File: config.mk
export PLATFORM = asap7
export DESIGN_NAME = nrisc_regs
export DESIGN_NICKNAME = d
export VERILOG_FILES = /design/src/rtl/nrisc_pkg.sv /design/src/rtl/nrisc_regs_rdport.sv /design/src/rtl/nrisc_regs.sv
export SDC_FILE = /design/constraint.sdc
export NUM_CORES = 1
export LEC_CHECK = 0
export BUFFER_PORTS_ARGS = -buffer_cell BUFx2_ASAP7_75t_R
export CAP_MARGIN = 15
export CORE_UTILIZATION = 30
export CORNER = TC
export CTS_BUF_LIST = BUFx8_ASAP7_75t_R
export CTS_CLUSTER_SIZE = 20
export DETAILED_ROUTE_END_ITERATION = 10
export GPL_ROUTABILITY_DRIVEN = 1
export HOLD_SLACK_MARGIN = 6.0
export PLACE_DENSITY_LB_ADDON = 0.25
export SLEW_MARGIN = 5
export SYNTH_ARGS = -nofsm -noshare
export SYNTH_HDL_FRONTEND = slang
export SYNTH_HIERARCHICAL = 1
export SYNTH_MINIMUM_KEEP_SIZE = 0
export SYNTH_SLANG_ARGS = --single-unit
File: constraint.sdc
# times in ps, capacitances in fF
create_clock -name clk -period 410 [get_ports clk]
set_clock_uncertainty 10 [all_clocks]
set_input_delay 123 -clock clk [delete_from_list [all_inputs] [get_ports clk]]
set_output_delay 123 -clock clk [all_outputs]
set_load 0.5 [all_outputs]
File: src/rtl/nrisc_pkg.sv
// Shared NRISC constants and types for the register file and its read ports.
package nrisc_pkg;

  localparam int unsigned TAM_DEFAULT = 16;
  localparam int unsigned NUM_REGS    = 16;
  localparam int unsigned REG_ADDR_W  = 4;

  typedef logic [REG_ADDR_W-1:0] reg_idx_t;

  localparam reg_idx_t ZERO_REG = 4'd0;

  function automatic logic is_zero_reg(input reg_idx_t idx);
    return idx == ZERO_REG;
  endfunction

endpackage

File: src/rtl/nrisc_regs_rdport.sv
// One asynchronous read port: 16:1 mux with R0 forced to zero.
// NRISC_REGS_BYPASS_EN adds write-to-read forwarding ahead of the mux.
module nrisc_regs_rdport
  import nrisc_pkg::*;
#(
  parameter int unsigned TAM = TAM_DEFAULT
) (
  input  logic [TAM-1:0] regs_i [NUM_REGS],
  input  reg_idx_t       idx_i,
`ifdef NRISC_REGS_BYPASS_EN
  input  logic           wr_en_i,
  input  reg_idx_t       wr_idx_i,
  input  logic [TAM-1:0] wr_data_i,
`endif
  output logic [TAM-1:0] rd_o
);

  always_comb begin
    rd_o = regs_i[idx_i];
    if (is_zero_reg(idx_i)) begin
      rd_o = '0;
    end
`ifdef NRISC_REGS_BYPASS_EN
    else if (wr_en_i && !is_zero_reg(wr_idx_i) && (wr_idx_i == idx_i)) begin
      rd_o = wr_data_i;
    end
`endif
  end

endmodule

File: src/rtl/nrisc_regs.sv
// NRISC general-purpose register file: R1..R15 storage, one write port, two read ports.
// Optional write-to-read forwarding via NRISC_REGS_BYPASS_EN.
module nrisc_regs
  import nrisc_pkg::*;
#(
  parameter int unsigned TAM = TAM_DEFAULT
) (
  input  logic           clk,
  input  logic           rst,
  input  logic           write,
  input  reg_idx_t       CORE_REG_RD,
  input  logic [TAM-1:0] RD,
  input  reg_idx_t       CORE_REG_RF1,
  input  reg_idx_t       CORE_REG_RF2,
  output logic [TAM-1:0] RF1,
  output logic [TAM-1:0] RF2
);

  logic [TAM-1:0] regs_q [1:NUM_REGS-1];
  logic [TAM-1:0] regs_d [1:NUM_REGS-1];
  logic [TAM-1:0] regs_view [NUM_REGS];

  always_comb begin
    regs_d = regs_q;
    if (write && !is_zero_reg(CORE_REG_RD)) begin
      regs_d[CORE_REG_RD] = RD;
    end
  end

  always_ff @(posedge clk or negedge rst) begin
    if (!rst) begin
      regs_q <= '{default: '0};
    end else begin
      regs_q <= regs_d;
    end
  end

  // Slot 0 has no storage; present a constant so both ports share one 16-entry view.
  always_comb begin
    regs_view[0] = '0;
    for (int unsigned i = 1; i < NUM_REGS; i++) begin
      regs_view[i] = regs_q[i];
    end
  end

  nrisc_regs_rdport #(.TAM(TAM)) u_rdport_rf1 (
    .regs_i    (regs_view),
    .idx_i     (CORE_REG_RF1),
`ifdef NRISC_REGS_BYPASS_EN
    .wr_en_i   (write),
    .wr_idx_i  (CORE_REG_RD),
    .wr_data_i (RD),
`endif
    .rd_o      (RF1)
  );

  nrisc_regs_rdport #(.TAM(TAM)) u_rdport_rf2 (
    .regs_i    (regs_view),
    .idx_i     (CORE_REG_RF2),
`ifdef NRISC_REGS_BYPASS_EN
    .wr_en_i   (write),
    .wr_idx_i  (CORE_REG_RD),
    .wr_data_i (RD),
`endif
    .rd_o      (RF2)
  );

endmodule

; ---- Yosys cells after proc, flatten, opt, wreduce, memory -nomap -nowiden
; Cells that the tools add are included.
[word_totals]
regBits = 240
latch_bits = 0
ram_bits = 0
romBits = 0
inputBits = 31
out_inout_bits = 32
word_cells = 39
memories = 0
[op_classes]
n_addsub = 0
multipliers = 0
n_div = 0
order_cmp = 4
eq_ne = 0
shifts = 0
mux = 11
bitwise = 3
reduce_logical = 6
[ops]
columns = operator, n
row1 = 240-bit bitwise mux, 1
row2 = 16-bit binary-select mux with 4-bit select, 2
row3 = 16-bit 2-to-1 mux, 7
row4 = 16-bit demux with 4-bit select, 1
row5 = 5-bit greater-or-equal comparator (second input constant), 3
row6 = 4-bit inverter with 5-bit output, 3
row7 = 4-bit logical NOT, 3
row8 = 5-bit by 1-bit < comparator with 1-bit output (second input constant), 1
row9 = 1-bit logical AND, 2
row10 = 1-bit logical NOT, 1

; ---- Logic depth before layout (Yosys ltp)
; Gate-level depths: netlist of run 1.
[depth]
word_depth = 6
mapped_depth = 7
mapped_depth_nobuf = 6

; ---- Cells and area by module
; The synthesis of run 1 kept the hierarchy.
[by_module_without_submodules]
columns = module, n_inst, cells_each, area_each_um2, seq_area_each_um2
row1 = nrisc_regs, 1, 1055, 158.324, 90.979
row2 = nrisc_regs_rdport, 2, 409, 41.655, 0.000

; ---- Least setup slack after synthesis of run 1
; No wires, ideal clock.
[synth_timing]
path_type = input-to-output
startpoint = in CORE_REG_RF1[2]
endpoint = out RF1[0]
arrival_ps = 275.0
required_time_ps = 277.0
setup_slack_ps = 2.0
cell_stages = 6
n_path_buf = 3
cell_sequence = BUFx6f OR2x2 BUFx6f OA21x2 BUFx3 AO32x2
[synth_between]
elab_chain_len = 5
elab_cells_between_ends = 6
cone_classes = 4 x mux / 1 x bitwise / 1 x reduce/logical
[synth_lines]
columns = item, line_no
row1 = start: declaration, nrisc_regs.sv:13  ; input reg_idx_t CORE_REG_RF1,
row2 = 4-bit inverter with 5-bit output (not written as such), nrisc_regs_rdport.sv:19  ; rd_o = regs_i[idx_i];
row3 = 16-bit binary-select mux with 4-bit select, nrisc_regs_rdport.sv:19
row4 = 16-bit 2-to-1 mux (not written as such) (2 in a row), nrisc_regs_rdport.sv:19
row5 = 16-bit 2-to-1 mux (*), nrisc_regs_rdport.sv:20  ; if (is_zero_reg(idx_i)) begin
row6 = end: declaration, nrisc_regs.sv:15  ; output logic [TAM-1:0] RF1,
; Every way passes the cells marked *; elsewhere a longest branch is shown, timed or not. The select of a mux whose other input is x is not followed.

; ---- Worst setup path after layout of run 1
[layout_timing]
startpoint = in CORE_REG_RF2[1]
endpoint = out RF2[11]
[layout_between]
elab_chain_len = 5
elab_cells_between_ends = 6
cone_classes = 4 x mux / 1 x bitwise / 1 x reduce/logical
[layout_lines]
columns = item, line_no
row1 = start: declaration, nrisc_regs.sv:14  ; input reg_idx_t CORE_REG_RF2,
row2 = 4-bit inverter with 5-bit output (not written as such), nrisc_regs_rdport.sv:19
row3 = 16-bit binary-select mux with 4-bit select, nrisc_regs_rdport.sv:19
row4 = 16-bit 2-to-1 mux (not written as such) (2 in a row), nrisc_regs_rdport.sv:19
row5 = 16-bit 2-to-1 mux (*), nrisc_regs_rdport.sv:20
row6 = end: declaration, nrisc_regs.sv:16  ; output logic [TAM-1:0] RF2
; Marks and branches as above.

==> results of run 1 <==
==> worst max-delay path by stage <==
stage                          to             from  slack (ps)
final                     RF2[11]  CORE_REG_RF2[1]         -48
after global routing       RF2[0]  CORE_REG_RF2[1]         -52
after CTS                  RF2[0]  CORE_REG_RF2[1]         -44
after detailed placement   RF2[9]  CORE_REG_RF2[0]         -79
after global placement     RF2[9]  CORE_REG_RF2[0]         -80
after floorplan            RF1[0]  CORE_REG_RF1[2]           2
==> cells by family after synthesis <==
group / Yosys count / share of synthesized area
compound gates: 624 / 0.283
simple gates: 564 / 0.210
other cells: 2 / 0.000362
flops: 240 / 0.377
buf+inv: 443 / 0.130
==> synthesized netlist by cell type, types with 3 or more instances <==
cell type,n
AOI21x1,60
OR3x1,3
AND2x2,192
OA22x2,60
AO21x1,195
OA211x2,38
BUFx12f,19
BUFx6f,36
NOR2x1,80
OA21x2,162
AND3x4,4
BUFx4f,11
OAI22x1,4
OR5x1,5
INVx3,3
AOI211x1,30
NAND2x1,261
NAND2x2,5
BUFx3,43
OR4x2,4
AO32x2,18
AO32x1,42
INVx2,3
AO21x2,13
INVx1,285
BUFx2,41
DFFASRHQNx1,240
==> report_power, final <==
group	total, mW	switching, mW	internal (mW)
Combinational	0.913	0.430	0.483
Sequential	0.958	0.115	0.843
Clock	0.577	0.265	0.312
==> metal layers <==
layer  share of wire  global-route usage
M7                 0                   0
M6                 0                   0
M5             0.023              0.0161
M4             0.087              0.0231
M3              0.48               0.183
M2              0.41               0.218
==> cell type report <==
class | count | area (sq um)
repair buffers | 199 | 24.0
clock inverters | 15 | 0.758
multi-input cells | 1196 | 122
flip-flops and latches | 240 | 91.0
well taps | 261 | 7.61
tie cells | 272 | 11.9
fillers | 3921 | 519
inverters | 293 | 13.4
clock buffers | 37 | 6.47
==> worst register-to-register path: cells and delay by family (launching register included) <==
family | cells | stage delay, ps
DFF | 1 | 67
buffers and inverters | 1 | 27
AOI/OAI and AO/OA | 1 | 25
and+or+nand+nor | 1 | 11
==> repair_timing <==
item,4_1_cts,5_1_grt
hold buffers,0,0
setup endpoints to repair,32,32
cloned,15,2
pin swaps,60,42
gates resized for setup,137,23
setup buffers,14,13
hold endpoints to repair,0,0
==> metrics.txt, run 1 <==
final core utilization=0.348; die height=30.4 um; CP max FO=12; Critical Path Slowest Stage Cell=AO32x1; GPL Wtd Cong=0.576; Worst EP required=277 ps; DR pass1 iterations=6; Top reg by flops=regs_q; Routed WL=7090 um; Yosys top cell area share=0.377; Starting Density=0.304; Cell Chain, Critical Path=BUFx12f -> BUFx4 -> AND2x2 -> AOI21x1 -> AOI211x1 -> AO32x1 -> BUFx2; top post-synthesis cells by area=DFFASRHQNx1, NAND2x1, AO21x1; R2R Setup Slk=255 ps; part of the cycle the worst path needs=1.12; biggest registers after layout=regs_q (240); core footprint=796 sq um; CP peak stage delay=47 ps; largest net degree at the start of global routing=60; hold_ws=31.0 ps; Worst slew margin=0.439; final hold violation count=0; WL M2=2880 um; post-synthesis sequential area ratio=0.377; Synth area leader=DFFASRHQNx1; Cell Area, Synth=242 sq um; # placed instances=2417; most common cell after layout, fill and taps aside=INVx1; power per cell area=8850 nW/um^2; failing checks=negative setup slack; RR Endpoint=regs_q[148]; WP buf/inv=3; Clock Latency Late Sink=82 ps; clock slew at reported path FFs=14 ps; Syn Inst Count=1873; commonest non-fill, non-tap cells in the layout=INVx1, NAND2x1, DFFASRHQNx1, TIEHIx1, AO21x1; syn_area_per_cell=0.129 sq um; critical path class=input port to output port; DIE AREA=923 sq um; Die Width=30.4 um; #FFs+latches synth=240; Largest register FFs=240; TritonCTS Buffers=34; worst min path class=input port to async pin; Least-Margin Pin Slew=179 ps; Place WS=-79.1 ps; fin worst setup slack=-48.4 ps; Pins Over Slew Limit=0; root buf cell=BUFx8; Setup TNS=-1347 ps; status=finished with violations; ys async rst share=1.00; Detail Placement HPWL=4670 um; DR WL M4=616 um; maximum vdd drop=2.54 mV; largest delay contributor family on the critical path=compound AO/OA/AOI/OAI gates; min Tclk post-route=458 ps; Worst setup SP type=input port; start of the worst register-to-register path=regs_q[148]; Rows=104; # Max-Cap Violations=0; htree depth=2; P_leak=197 nW; Total Power=2.45 mW; Post-DRT Antenna Nets=0; Max Freq=2180 MHz; Tot GR Track Use=0.0903; number of inserted diodes=0; number of buffers added on ports=62; Reg2Reg Depth=3; post-synthesis cell type count=37; wire per inst=2.82 um; vias in the first global route=16100; Yosys warnings=34; total grt overflow=0; unrepaired setup endpoints after global routing=yes; CP arrival=325 ps; M3 wire len=3440 um; CTS tree=built; Top FF cell, synth=DFFASRHQNx1; fin nets=2267; drt first-iter violations=361; share of cells above drive strength 1=0.341; critical path depth=7; CTS sink cnt=240; final std cells w/o fill=2513; Setup crit end kind=output port; Max clock buf depth=3; DRC=0; via count=18200; Area Growth Syn to Fin=14.5%; first-pass GRT wire length=10200 um; vias per std cell=7.24; placed cell areas=259 sq um; finished layout cell area=277 sq um; Setup-failing EPs final=32; IO Pins=63
No activity file was read; power rests on OpenSTA's default activity.
==> run 2, diff against run 1 <==
--- a/config.mk
+++ b/config.mk
@@ -7,6 +7,7 @@
 export LEC_CHECK = 0
 export BUFFER_PORTS_ARGS = -buffer_cell BUFx2_ASAP7_75t_R
 export CAP_MARGIN = 15
+export CORE_MARGIN = 0.75
 export CORE_UTILIZATION = 30
 export CORNER = TC
 export CTS_BUF_LIST = BUFx8_ASAP7_75t_R
@@ -14,7 +15,7 @@
 export DETAILED_ROUTE_END_ITERATION = 10
 export GPL_ROUTABILITY_DRIVEN = 1
 export HOLD_SLACK_MARGIN = 6.0
-export PLACE_DENSITY_LB_ADDON = 0.25
+export PLACE_DENSITY = 0.54
 export SLEW_MARGIN = 5
 export SYNTH_ARGS = -nofsm -noshare
 export SYNTH_HDL_FRONTEND = slang
==> run 2 against run 1 <==
Compared with the run above:
- the run still ends with negative setup slack unresolved
- first-iteration DRC count rose by 19%
- non-clock buffer count up 9
- clock-buffer cell count is 6 higher
- utilization rose by 0.42 points
- final cell count up 0.36%
- via count is 0.20% lower
- setup slack got worse by 2.4 ps
- wire length is 5.2% lower
- die area fell by 3.3%
- critical path type unchanged
==> metrics.txt, run 2 (synthesis results as in run 1) <==
Worst setup SP type=input port (unchanged); internal power=1.69 mW (was 1.64 mW); P_leak=202 nW (was 197 nW); maximum vdd drop=2.22 mV (was 2.54 mV); Clk pwr share=0.248 (was 0.236); # hold bufs at CTS=0 (unchanged); Setup-failing EPs final=32 (unchanged); M4 Use GR=0.0208 (was 0.0231); root buf cell=BUFx8 (unchanged); # Max-Cap Violations=0 (unchanged); drt first-iter violations=428 (was 361); fin nets=2272 (was 2267); die height=29.9 um (was 30.4 um); Top reg by flops=regs_q (unchanged); wire per inst=2.67 um (was 2.82 um); CP max FO=7 (was 12); DR pass1 iterations=4 (was 6); final core utilization=0.352 (was 0.348); first-pass GRT wire length=9850 um (was 10200 um); number of inserted diodes=0 (unchanged); part of the power in registers=0.384 (was 0.391); CP peak stage delay=47 ps (about the same); Reg2Reg Depth=3 (unchanged); critical path class=input port to output port (unchanged); final hold violation count=0 (unchanged); Pins Over Slew Limit=0 (unchanged); via count=18200 (about the same); Setup crit end kind=output port (unchanged); Area Growth Syn to Fin=15.9% (was 14.5%); Worst EP required=277 ps (about the same); Net Sw Power=0.800 mW (was 0.809 mW); TritonCTS Buffers=31 (was 34); power per cell area=8890 nW/um^2 (was 8850 nW/um^2); finished layout cell area=280 sq um (was 277 sq um); commonest non-fill, non-tap cells in the layout=INVx1, NAND2x1, DFFASRHQNx1, TIEHIx1, AO21x1 (unchanged); status=finished with violations (unchanged); Largest register FFs=240 (unchanged); most common cell after layout, fill and taps aside=INVx1 (unchanged); WP buf/inv=4 (was 3); Critical Path Slowest Stage Cell=AO32x2 (was AO32x1); Routed WL=6730 um (was 7090 um); R2R Setup Slk=256 ps (was 255 ps); Post-DRT Antenna Nets=0 (unchanged); Filler Cells Inserted=3819 (was 3921); start of the worst register-to-register path=regs_q[147] (was regs_q[148]); M3 Use GR=0.183 (about the same); CP arrival=328 ps (was 325 ps); M2 Use GR=0.211 (was 0.218); Max Freq=2170 MHz (was 2180 MHz); Detail Placement HPWL=4420 um (was 4670 um); unrepaired setup endpoints after global routing=yes (unchanged); vias in the first global route=16100 (about the same); IO Pins=63 (unchanged); Least-Margin Pin Slew=176 ps (was 179 ps); Rows=104 (unchanged); vias per std cell=7.20 (was 7.24); clock slew at reported path FFs=16 ps (was 14 ps); worst min path class=input port to async pin (unchanged); core footprint=796 sq um (unchanged); Worst slew margin=0.449 (was 0.439); Place WS=-79.3 ps (was -79.1 ps); htree depth=1 (was 2); Clock Latency Late Sink=89 ps (was 82 ps); total grt overflow=0 (unchanged); Combinational Power Share=0.368 (was 0.373); placed cell areas=258 sq um (was 259 sq um); GPL Wtd Cong=0.562 (was 0.576); Cell Chain, Critical Path=BUFx12f -> BUFx12f -> BUFx6f -> AND2x2 -> AOI21x1 -> AOI211x1 -> AO32x2 -> BUFx3 (was BUFx12f -> BUFx4 -> AND2x2 -> AOI21x1 -> AOI211x1 -> AO32x1 -> BUFx2); Max clock buf depth=3 (unchanged); CTS tree=built (unchanged); fin worst setup slack=-50.9 ps (was -48.4 ps); largest delay contributor family on the critical path=compound AO/OA/AOI/OAI gates (unchanged); share of cells above drive strength 1=0.347 (was 0.341); hold_ws=26.3 ps (was 31.0 ps); busiest metal layer after global routing=M2 (unchanged); Tot GR Track Use=0.0892 (was 0.0903); Sw Share=0.321 (was 0.331); CTS sink cnt=240 (unchanged); CP dominant cell by count=BUFx12f; Die Width=29.9 um (was 30.4 um); biggest registers after layout=regs_q (240) (unchanged); largest net degree at the start of global routing=62 (was 60); DIE AREA=893 sq um (was 923 sq um); failing checks=negative setup slack (unchanged); number of buffers added on ports=62 (unchanged); part of the cycle the worst path needs=1.12 (about the same); DRC=0 (unchanged); Starting Density=0.304 (unchanged); RR Endpoint=regs_q[147] (was regs_q[148]); min Tclk post-route=461 ps (was 458 ps)
## run 2: cell type report
class	instances	area [sq um]	share of cell area
clock inverters	10	0.525	0.00187
repair buffers	208	26.5	0.0945
well taps	261	7.61	0.0272
repair inverters	1	0.190	0.000677
inverters	293	13.4	0.0479
multi-input cells	1194	121	0.434
tie cells	272	11.9	0.0425
flip-flops and latches	240	91.0	0.325
clock buffers	43	7.52	0.0269
## run 2: metrics by stage
stage / TNS [ps] / cells / power, mW
floorplan: 0 / 2143 / 1.69
global placement: -2335 / 2412 / 1.81
detailed placement: -2351 / 2412 / 1.81
CTS: -1321 / 2513 / 2.49
global route: -1622 / 2522 / 2.58
finish: -1345 / 2522 / 2.49
## run 2: power by group through the flow
stage                     sequential [mW]  combinational (mW)  clock, mW
after detailed placement            0.968               0.847          0
final                               0.956               0.916      0.618
after global placement              0.969               0.839          0
after floorplan                     0.955               0.731          0
after global routing                0.966               0.960      0.652
after CTS                           0.956               0.904      0.625
## run 2: worst max path at each step
stage | cells past startpoint | end | slack (ps) | start
2_1_floorplan | 6 | RF1[0] | 2 | CORE_REG_RF1[2]
3_3_place_gp | 8 | RF1[11] | -77 | CORE_REG_RF1[1]
3_5_place_dp | 8 | RF2[12] | -79 | CORE_REG_RF2[1]
4_1_cts | 8 | RF2[0] | -47 | CORE_REG_RF2[1]
5_1_grt | 8 | RF2[1] | -58 | CORE_REG_RF2[1]
6_report | 8 | RF2[1] | -51 | CORE_REG_RF2[1]
## run 2: repair_timing
action                                  in CTS  in global routing
pin swaps                                  109                 29
resized for setup                          197                 11
cloned                                      25                  1
setup buffers                               23                  8
endpoints found under the setup margin      32                 32
## run 2: metal layers
metal,wire (um),vias up
M1,-,6578
M5,180,2
M7,0,-
M3,3300,1107
M6,1,0
M4,656,120
M2,2580,10400
==> run 3, diff against run 2 <==
--- a/config.mk
+++ b/config.mk
@@ -5,7 +5,6 @@
 export SDC_FILE = /design/constraint.sdc
 export NUM_CORES = 1
 export LEC_CHECK = 0
-export BUFFER_PORTS_ARGS = -buffer_cell BUFx2_ASAP7_75t_R
 export CAP_MARGIN = 15
 export CORE_MARGIN = 0.75
 export CORE_UTILIZATION = 30
@@ -13,9 +12,10 @@
 export CTS_BUF_LIST = BUFx8_ASAP7_75t_R
 export CTS_CLUSTER_SIZE = 20
 export DETAILED_ROUTE_END_ITERATION = 10
+export DONT_BUFFER_PORTS = 1
 export GPL_ROUTABILITY_DRIVEN = 1
 export HOLD_SLACK_MARGIN = 6.0
-export PLACE_DENSITY = 0.54
+export PLACE_DENSITY = 0.53
 export SLEW_MARGIN = 5
 export SYNTH_ARGS = -nofsm -noshare
 export SYNTH_HDL_FRONTEND = slang
==> constraint.sdc (replaced) <==
# times in ps, capacitances in fF
create_clock -name clk -period 410 [get_ports clk]
set_clock_uncertainty 10 [all_clocks]
set_input_delay 123 -clock clk [delete_from_list [all_inputs] [get_ports clk]]
set_output_delay 123 -clock clk [all_outputs]
set_load 2 [all_outputs]
==> run 3 against run 2 <==
Compared with the run above:
- first-iteration DRC count decreased by 14%
- sequential cell count unchanged
- utilization decreased by 1.6 points
- critical path type unchanged
- critical path depth decreased by 3
- highest routed layer is now M7
- via count decreased by 2.8%
- the flow still finishes with violations (negative setup slack)
- setup slack got worse by 0.49 ps
- fmax decreased by 0.11%
- clock power decreased by 2%
- hold slack got worse by 12 ps
- final cell count decreased by 4.3%
- wire length decreased by 0.86%
- die area unchanged
==> metrics.txt, run 3 (synthesis results as in run 1) <==
status=finished with violations (unchanged); failing checks=negative setup slack (unchanged); CP peak stage delay=52 ps (was 47 ps); Pins Over Slew Limit=0 (unchanged); WL M2=2760 um (was 2580 um); P_leak=185 nW (was 202 nW); DIE AREA=893 sq um (unchanged); largest delay contributor family on the critical path=compound AO/OA/AOI/OAI gates (unchanged); final hold violation count=0 (unchanged); die height=29.9 um (unchanged); Rows=104 (unchanged); htree depth=1 (unchanged); CTS sink cnt=240 (unchanged); Detail Placement HPWL=4460 um (was 4420 um); commonest non-fill, non-tap cells in the layout=INVx1, NAND2x1, DFFASRHQNx1, TIEHIx1, AO21x1 (unchanged); M3 wire len=3100 um (was 3300 um); first-pass GRT wire length=9500 um (was 9850 um); CTS tree=built (unchanged); Reg area=91.0 sq um (unchanged); min Tclk post-route=461 ps (about the same); internal power=1.64 mW (was 1.69 mW); Clock Latency Late Sink=87 ps (was 89 ps); number of buffers added on ports=0 (was 62); Combinational Power Share=0.351 (was 0.368); Top reg by flops=regs_q (unchanged); vias in the first global route=15200 (was 16100); Setup crit end kind=output port (unchanged); start of the worst register-to-register path=regs_q[151] (was regs_q[147]); CP arrival=328 ps (about the same); Worst slew margin=0.195 (was 0.449); DR pass1 iterations=4 (unchanged); Clk pwr share=0.252 (was 0.248); area of the multi-input gates=120 sq um (was 121 sq um); fin worst setup slack=-51.3 ps (was -50.9 ps); final core utilization=0.336 (was 0.352); Least-Margin Pin Slew=257 ps (was 176 ps); Largest register FFs=240 (unchanged); drt first-iter violations=368 (was 428); via count=17700 (was 18200); R2R Setup Slk=244 ps (was 256 ps); total grt overflow=0 (unchanged); DRC=0 (unchanged); Starting Density=0.304 (unchanged); IO Pins=63 (unchanged); core footprint=796 sq um (unchanged); number of inserted diodes=0 (unchanged); Area Growth Syn to Fin=10.5% (was 15.9%); finished layout cell area=267 sq um (was 280 sq um); wire per inst=2.76 um (was 2.67 um); placed cell areas=252 sq um (was 258 sq um); TritonCTS Buffers=30 (was 31); part of the power in registers=0.398 (was 0.384); hold_ws=14.3 ps (was 26.3 ps); power per cell area=9020 nW/um^2 (was 8890 nW/um^2); root buf cell=BUFx8 (unchanged); share of cells above drive strength 1=0.314 (was 0.347); Critical Path Slowest Stage Cell=AO32x2 (unchanged); Setup-failing EPs final=32 (unchanged); Sw Share=0.321 (about the same); largest net degree at the start of global routing=239 (was 62); Cell Chain, Critical Path=INVx8 -> BUFx4f -> OA211x2 -> AOI211x1 -> AO32x2 (was BUFx12f -> BUFx12f -> BUFx6f -> AND2x2 -> AOI21x1 -> AOI211x1 -> AO32x2 -> BUFx3); Reg2Reg Depth=4 (was 3); vias per std cell=7.31 (was 7.20); Worst EP required=277 ps (about the same); Worst setup SP type=input port (unchanged); Die Width=29.9 um (unchanged); clock slew at reported path FFs=16 ps (about the same); CP max FO=58 (was 7); WP buf/inv=2 (was 4); # Max-Cap Violations=0 (unchanged); part of the cycle the worst path needs=1.13 (was 1.12); worst min path class=input port to async pin (unchanged); Tot GR Track Use=0.0869 (was 0.0892); GPL Wtd Cong=0.571 (was 0.562); Filler Cells Inserted=3823 (was 3819); RR Endpoint=regs_q[151] (was regs_q[147]); Max Freq=2170 MHz (about the same); Max clock buf depth=3 (unchanged); Routed WL=6670 um (was 6730 um); critical path class=input port to output port (unchanged); biggest registers after layout=regs_q (240) (unchanged); DR WL M4=604 um (was 656 um); maximum vdd drop=2.36 mV (was 2.22 mV); unrepaired setup endpoints after global routing=yes (unchanged); fin nets=2164 (was 2272); Post-DRT Antenna Nets=0 (unchanged); Net Sw Power=0.772 mW (was 0.800 mW); most common cell after layout, fill and taps aside=INVx1 (unchanged)
==> run 3: cell count changes in the layout (fill, tap and decap cells not counted), sizes merged <==
| cell | previous run | this run |
|---|---|---|
| AND2 | 198 | 195 |
| CKINVDC | 0 | 2 |
| OA21 | 164 | 162 |
| BUF | 251 | 147 |
| INV | 304 | 303 |
==> run 3: cell type report <==
cell class                 instances  share of cell area
clock inverter                    11             0.00224
timing repair buffer             106              0.0558
timing repair inverter             1            0.000546
clock buffer                      41              0.0269
tie                              272              0.0445
sequential                       240               0.341
multi-input combinational       1189               0.448
inverter                         293              0.0532
tap                              261              0.0285
==> run 3: per-layer routing <==
layer,track usage,up-vias,share of wire
M7,0,-,0.00015
M6,0,2,0
M5,0.0190,4,0.030
M4,0.0214,120,0.091
M3,0.170,1049,0.47
M2,0.213,10100,0.41
M1,-,6355,-
==> run 3: metrics by stage <==
step | std cells | TNS, ps | power (mW) | worst slack, ps
floorplan | 2143 | 0 | 1.70 | 1.00
global placement | 2325 | -1454 | 1.77 | -59.6
detailed placement | 2325 | -1314 | 1.77 | -50.9
CTS | 2390 | -913 | 2.39 | -33.8
global route | 2414 | -1296 | 2.49 | -48.1
finish | 2414 | -1243 | 2.41 | -51.3
==> run 3: worst max path at each step <==
| stage | from | end | cells after the start |
|---|---|---|---|
| 2_1_floorplan | CORE_REG_RF1[2] | RF1[0] | 6 |
| 3_3_place_gp | CORE_REG_RF1[1] | RF1[4] | 6 |
| 3_5_place_dp | CORE_REG_RF1[1] | RF1[1] | 6 |
| 4_1_cts | regs_q[149] | RF1[5] | 6 |
| 5_1_grt | regs_q[149] | RF1[5] | 6 |
| 6_report | CORE_REG_RF1[1] | RF1[6] | 5 |
==> run 3: worst register-to-register path, delay by kind of cell, from the launching register on <==
family,cells,stage delay (ps)
flip-flops,1,63
AO/OA/AOI/OAI,1,25
AND/OR/NAND/NOR,1,11
buffers and inverters,2,41
==> run 3: timing repair <==
action                                  CTS  global route
hold buffers                              1             0
gates resized for setup                  42            36
cloned                                    1             8
endpoints found under the setup margin   32            32
pin swaps                                41            25
setup buffers                            11            14
endpoints found under the hold margin     2             0
==> run 3: power by group through the flow <==
| stage | Clock, mW | Combinational (mW) | Sequential (mW) |
|---|---|---|---|
| 6_report | 0.607 | 0.845 | 0.957 |
| 5_1_grt | 0.640 | 0.886 | 0.967 |
| 4_1_cts | 0.614 | 0.822 | 0.958 |
| 3_5_place_dp | 0 | 0.803 | 0.969 |
| 3_3_place_gp | 0 | 0.797 | 0.970 |
| 2_1_floorplan | 0 | 0.742 | 0.955 |
